==> src/rtl/vga_scan_out.sv <==
// VGA raster generator: pixel-rate counters, sync/blank timing and a registered colour path to the DAC.
// The pixel rate is half of clk; every timing output lags the coordinates by one pixel.
module vga_scan_out #(
    parameter int unsigned H_ACTIVE = 640,
    parameter int unsigned H_FP     = 16,
    parameter int unsigned H_SYNC   = 96,
    parameter int unsigned H_BP     = 48,
    parameter int unsigned V_ACTIVE = 480,
    parameter int unsigned V_FP     = 10,
    parameter int unsigned V_SYNC   = 2,
    parameter int unsigned V_BP     = 33
) (
    input  logic        clk,
    input  logic        resetN,
    input  logic [7:0]  redIn,
    input  logic [7:0]  greenIn,
    input  logic [7:0]  blueIn,
    output logic [10:0] pixelX,
    output logic [10:0] pixelY,
    output logic        startOfFrame,
    output logic [7:0]  oVGA_R,
    output logic [7:0]  oVGA_G,
    output logic [7:0]  oVGA_B,
    output logic        oVGA_HS,
    output logic        oVGA_VS,
    output logic        oVGA_BLANK_N,
    output logic        oVGA_SYNC_N,
    output logic        oVGA_CLK
);
    localparam int unsigned H_TOTAL = H_ACTIVE + H_FP + H_SYNC + H_BP;
    localparam int unsigned V_TOTAL = V_ACTIVE + V_FP + V_SYNC + V_BP;
    localparam int unsigned HW      = $clog2(H_TOTAL);
    localparam int unsigned VW      = $clog2(V_TOTAL);

    localparam logic [HW-1:0] H_LAST     = HW'(H_TOTAL - 1);
    localparam logic [HW-1:0] H_ACT_END  = HW'(H_ACTIVE);
    localparam logic [HW-1:0] H_SYNC_BEG = HW'(H_ACTIVE + H_FP);
    localparam logic [HW-1:0] H_SYNC_END = HW'(H_ACTIVE + H_FP + H_SYNC);
    localparam logic [VW-1:0] V_LAST     = VW'(V_TOTAL - 1);
    localparam logic [VW-1:0] V_ACT_END  = VW'(V_ACTIVE);
    localparam logic [VW-1:0] V_SYNC_BEG = VW'(V_ACTIVE + V_FP);
    localparam logic [VW-1:0] V_SYNC_END = VW'(V_ACTIVE + V_FP + V_SYNC);

    logic          pix_en;
    logic [HW-1:0] h_cnt;
    logic [VW-1:0] v_cnt;
    logic          h_last_c;
    logic          v_last_c;
    logic          active_c;
    logic          hs_c;
    logic          vs_c;

    // Decode of the current (pre-increment) raster position
    assign h_last_c = (h_cnt == H_LAST);
    assign v_last_c = (v_cnt == V_LAST);
    assign active_c = (h_cnt < H_ACT_END) && (v_cnt < V_ACT_END);
    assign hs_c     = (h_cnt >= H_SYNC_BEG) && (h_cnt < H_SYNC_END);
    assign vs_c     = (v_cnt >= V_SYNC_BEG) && (v_cnt < V_SYNC_END);

    assign pixelX      = 11'(h_cnt);
    assign pixelY      = 11'(v_cnt);
    assign oVGA_SYNC_N = 1'b1;
    assign oVGA_CLK    = pix_en;

    // Pixel enable: high every other clk, first tick on the second edge after reset
    always_ff @(posedge clk or negedge resetN) begin
        if (!resetN) begin
            pix_en <= 1'b0;
        end else begin
            pix_en <= ~pix_en;
        end
    end

    // Raster counters
    always_ff @(posedge clk or negedge resetN) begin
        if (!resetN) begin
            h_cnt <= '0;
            v_cnt <= '0;
        end else if (pix_en) begin
            if (h_last_c) begin
                h_cnt <= '0;
                v_cnt <= v_last_c ? '0 : v_cnt + VW'(1);
            end else begin
                h_cnt <= h_cnt + HW'(1);
            end
        end
    end

    // DAC-side registers; startOfFrame falls on the clk after its tick
    always_ff @(posedge clk or negedge resetN) begin
        if (!resetN) begin
            oVGA_R       <= 8'd0;
            oVGA_G       <= 8'd0;
            oVGA_B       <= 8'd0;
            oVGA_BLANK_N <= 1'b0;
            oVGA_HS      <= 1'b1;
            oVGA_VS      <= 1'b1;
            startOfFrame <= 1'b0;
        end else begin
            startOfFrame <= 1'b0;
            if (pix_en) begin
                oVGA_R       <= active_c ? redIn   : 8'd0;
                oVGA_G       <= active_c ? greenIn : 8'd0;
                oVGA_B       <= active_c ? blueIn  : 8'd0;
                oVGA_BLANK_N <= active_c;
                oVGA_HS      <= ~hs_c;
                oVGA_VS      <= ~vs_c;
                startOfFrame <= h_last_c && v_last_c;
            end
        end
    end

endmodule

==> config.mk <==
export PLATFORM = asap7
export DESIGN_NAME = vga_scan_out
export DESIGN_NICKNAME = d
export VERILOG_FILES = /design/src/rtl/vga_scan_out.sv
export SDC_FILE = /design/constraint.sdc
export NUM_CORES = 1
export LEC_CHECK = 0
export BUFFER_PORTS_ARGS = -buffer_cell BUFx2_ASAP7_75t_R
export CELL_PAD_IN_SITES_DETAIL_PLACEMENT = 0
export CELL_PAD_IN_SITES_GLOBAL_PLACEMENT = 1
export CORE_MARGIN = 1
export CORE_UTILIZATION = 30
export CORNER = WC
export DETAILED_ROUTE_END_ITERATION = 12
export GPL_TIMING_DRIVEN = 0
export PLACE_DENSITY = 0.75
export SETUP_SLACK_MARGIN = 30.0
export SKIP_CTS_REPAIR_TIMING = 1
export SLEW_MARGIN = 10
export SYNTH_ARGS = -nofsm -noshare
export SYNTH_HDL_FRONTEND = slang
export SYNTH_SLANG_ARGS = --single-unit
==> constraint.sdc <==
# times in ps, capacitances in fF
create_clock -name clk -period 410 [get_ports clk]
set_clock_uncertainty 15 [all_clocks]
set_input_delay 41 -clock clk [delete_from_list [all_inputs] [get_ports clk]]
set_output_delay 41 -clock clk [all_outputs]
set_load 1 [all_outputs]
==> flow_summary.json <==
{
  "grt.m3_usage_pct": 11.3,
  "place.gp.congestion": 0.503,
  "cts_inserted_buffers": 5,
  "grt_pass1_wl_um": 1160,
  "grt.total_usage_pct": 5.60,
  "power.internal_w": 0.000125,
  "die_h_um": 12.6,
  "hold_violations": 0,
  "yosys_register_bits": 49,
  "drtIter0Drc": 28,
  "path_class": "reg -> reg",
  "grtUsagem2_pct": 12.3,
  "initial_core_util_pct": 30.4,
  "failed_checks": "negative setup slack",
  "hp-class": "in -> reg",
  "vias_per_cell": 5.67,
  "drtAntennaViolNets": 0,
  "synth_cells": 216,
  "use_m4_pct": 2.17,
  "synth_area_um2": 33.9,
  "path_delay_family": "simple AND/OR/NAND/NOR gates",
  "cp-start-kind": "flip-flop",
  "clock_power_share_pct": 37.9,
  "pwr-share-comb_pct": 15.4,
  "cts_tree": "done",
  "crit_slowest_cell": "DFFASRHQNx1",
  "status": "finished with violations",
  "core_um2": 111,
  "nets": 469,
  "sequentialPowerShare_pct": 46.7,
  "p_switching_w": 0.0000471,
  "syn_to_final_growth_pct": 56.9,
  "rsz0062_at_grt": "true",
  "fin_crit_ps": 445,
  "clock_latency_ps": 86,
  "ys_warn_count": 1,
  "cp.required_ps": 457,
  "final_layout_size_suffix_gt1_share_pct": 54.5,
  "wl_per_cell_um": 1.61,
  "crit_path_max_fanout": 6,
  "dpl.hpwl_um": 549,
  "switching_share_pct": 27.2,
  "top_usage_layer": "M2",
  "setup_tns_ps": -349,
  "htree_levels": 2,
  "path_common_cell": "BUFx6f",
  "setup_slack_ps": -34.9,
  "clock.fmax_mhz": 2250,
  "tightest_slew_ps": 156,
  "vias": 2961,
  "relSlewSlack_pct": 51.1,
  "p_leak_nw": 611,
  "grt_max_degree": 27,
  "period_share_pct": 109,
  "ys_types": 30,
  "drc_errors": 0,
  "cts_buffer_depth": 2,
  "synth-seq-area-share_pct": 54.8,
  "setup-violations-final": 15,
  "die_area_um2": 159,
  "grt_pass1_vias": 2365,
  "p_total_w": 0.000173,
  "finalWirelength_um": 842,
  "drv_cap": 0,
  "crit_path_max_incr_delay_ps": 122,
  "io_pins": 78,
  "ir_drop_mv": 1.73,
  "diodes": 0,
  "clk_pin_slew_ps": 70,
  "cp.arrival_ps": 492,
  "grt-ovfl-total": 0,
  "die_w_um": 12.6,
  "cp_cell_sequence": "OR5x1 -> OR2x2 -> BUFx6f -> BUFx6f -> OR3x1 -> XNOR2x2",
  "synth_area_per_cell_um2": 0.157,
  "drv_slew": 0,
  "cts_sinks": 49,
  "port_buffers": 74,
  "end_kind": "flip-flop",
  "path_buf_inv": 2,
  "cts-root-buf": "BUFx2",
  "drtPass1Iterations": 2,
  "power_density_nw_per_um2": 3260,
  "num_rows": 39
}
[worst paths after layout]
path,from,cells after the start,end,slack (ps)
worst max register to register,h_cnt[1],6,v_cnt[5],-35
worst max-delay path,h_cnt[1],6,v_cnt[5],-35
min in group asynchronous,resetN,5,h_cnt[8],16
max in group asynchronous,resetN,5,oVGA_HS,236
worst min register to register,oVGA_HS,1,oVGA_HS,67
worst min-delay path,redIn[4],4,oVGA_R[4],11
[cell families (layout without fill, tap and decap cells)]
family / after synthesis / count (layout) / share of synthesized area, %
buffers and inverters: 63 / 241 / 9.51
DFF: 49 / 49 / 54.8
and+or+nand+nor: 48 / 48 / 13.8
AOI/OAI and AO/OA: 41 / 41 / 15.4
xor gates and xnor gates: 13 / 13 / 6.20
other: 2 / 52 / 0.258
[synth_stat cells]
cell type,count,area [µm²]
NOR3x1,1,0.160
NOR2x1,5,0.437
AO21x1,6,0.525
OR5x1,5,0.583
AND5x1,2,0.233
AO31x2,1,0.233
AO22x1,24,3.15
AOI21x1,1,0.117
AND3x1,3,0.262
XOR2x2,1,0.160
DFFASRHQNx1,49,18.6
OA21x2,3,0.306
TIELOx1,1,0.0437
OA22x2,2,0.292
BUFx2,11,0.802
NAND2x1,5,0.437
OR4x1,11,1.12
XNOR2x1,1,0.175
AND2x2,3,0.262
OR3x1,8,0.700
BUFx6f,1,0.146
BUFx3,1,0.0875
TIEHIx1,1,0.0437
OA221x2,1,0.233
OA211x2,2,0.233
OR2x2,2,0.175
XNOR2x2,11,1.76
AND4x1,3,0.306
INVx1,50,2.19
OAI21x1,1,0.117
[state kept, by name (all words and copies together), names as in the netlist]
register,flops
h_cnt,10
v_cnt,10
oVGA_B,8
oVGA_G,8
oVGA_R,8
oVGA_BLANK_N,1
oVGA_CLK,1
oVGA_HS,1
oVGA_VS,1
startOfFrame,1
[cell usage in the layout (no fill, tap or decap), types with 4 or more instances in the layout]
cell type    instances
BUFx6f              10
NAND2x1              4
OR4x1               11
AO22x2              21
DFFASRHQNx1         49
XNOR2x2             11
BUFx3                8
AO21x1               6
BUFx2              169
OR5x1                5
NOR2x1               4
OR3x1                8
TIEHIx1             50
INVx1               49
[area by class of cell]
class                   instances  area, µm²
tie cells                      52       2.27
fillers                       587       58.3
clock buffers                   8      0.919
plain buffers                  13       1.18
multi-input cells             102       12.4
well taps                      78       2.27
repair buffers                170       13.3
flip-flops and latches         49       18.6
inverters                      50       2.25
[worst reg2reg max path: stages, from the launching register on]
cell,delay [ps]
DFFASRHQNx1,122
OR5x1,92
OR2x2,46
BUFx6f,31
BUFx6f,29
OR3x1,44
XNOR2x2,44
[power groups by stage]
stage	clock network [W]	registers (W)	logic (W)
final	0.0000655	0.0000808	0.0000267
after global placement	0	0.0000834	0.0000161
after floorplan	0	0.0000833	0.00000742
after global routing	0.0000703	0.0000810	0.0000284
after CTS	0.0000669	0.0000808	0.0000171
after detailed placement	0	0.0000833	0.0000170
[metrics by stage]
step	cell area, µm²	util [%]	std cells	hold slack, ps	setup WS [ps]
floorplan	36.1	-	266	-16.8	-22.9
global placement	43.7	39.2	418	61.5	-42.0
detailed placement	44.1	39.5	419	46.6	-40.2
CTS	45.0	40.4	427	-64.1	-46.3
global route	53.1	47.7	522	0.0214	-42.1
finish	53.1	47.7	522	11.0	-34.9
[metal layers]
metal,up-vias,wire (µm)
M5,0,25
M3,177,430
M7,-,0
M4,43,68
M1,1116,-
M2,1625,318
M6,0,0
Power figures use the tool's default switching activity.
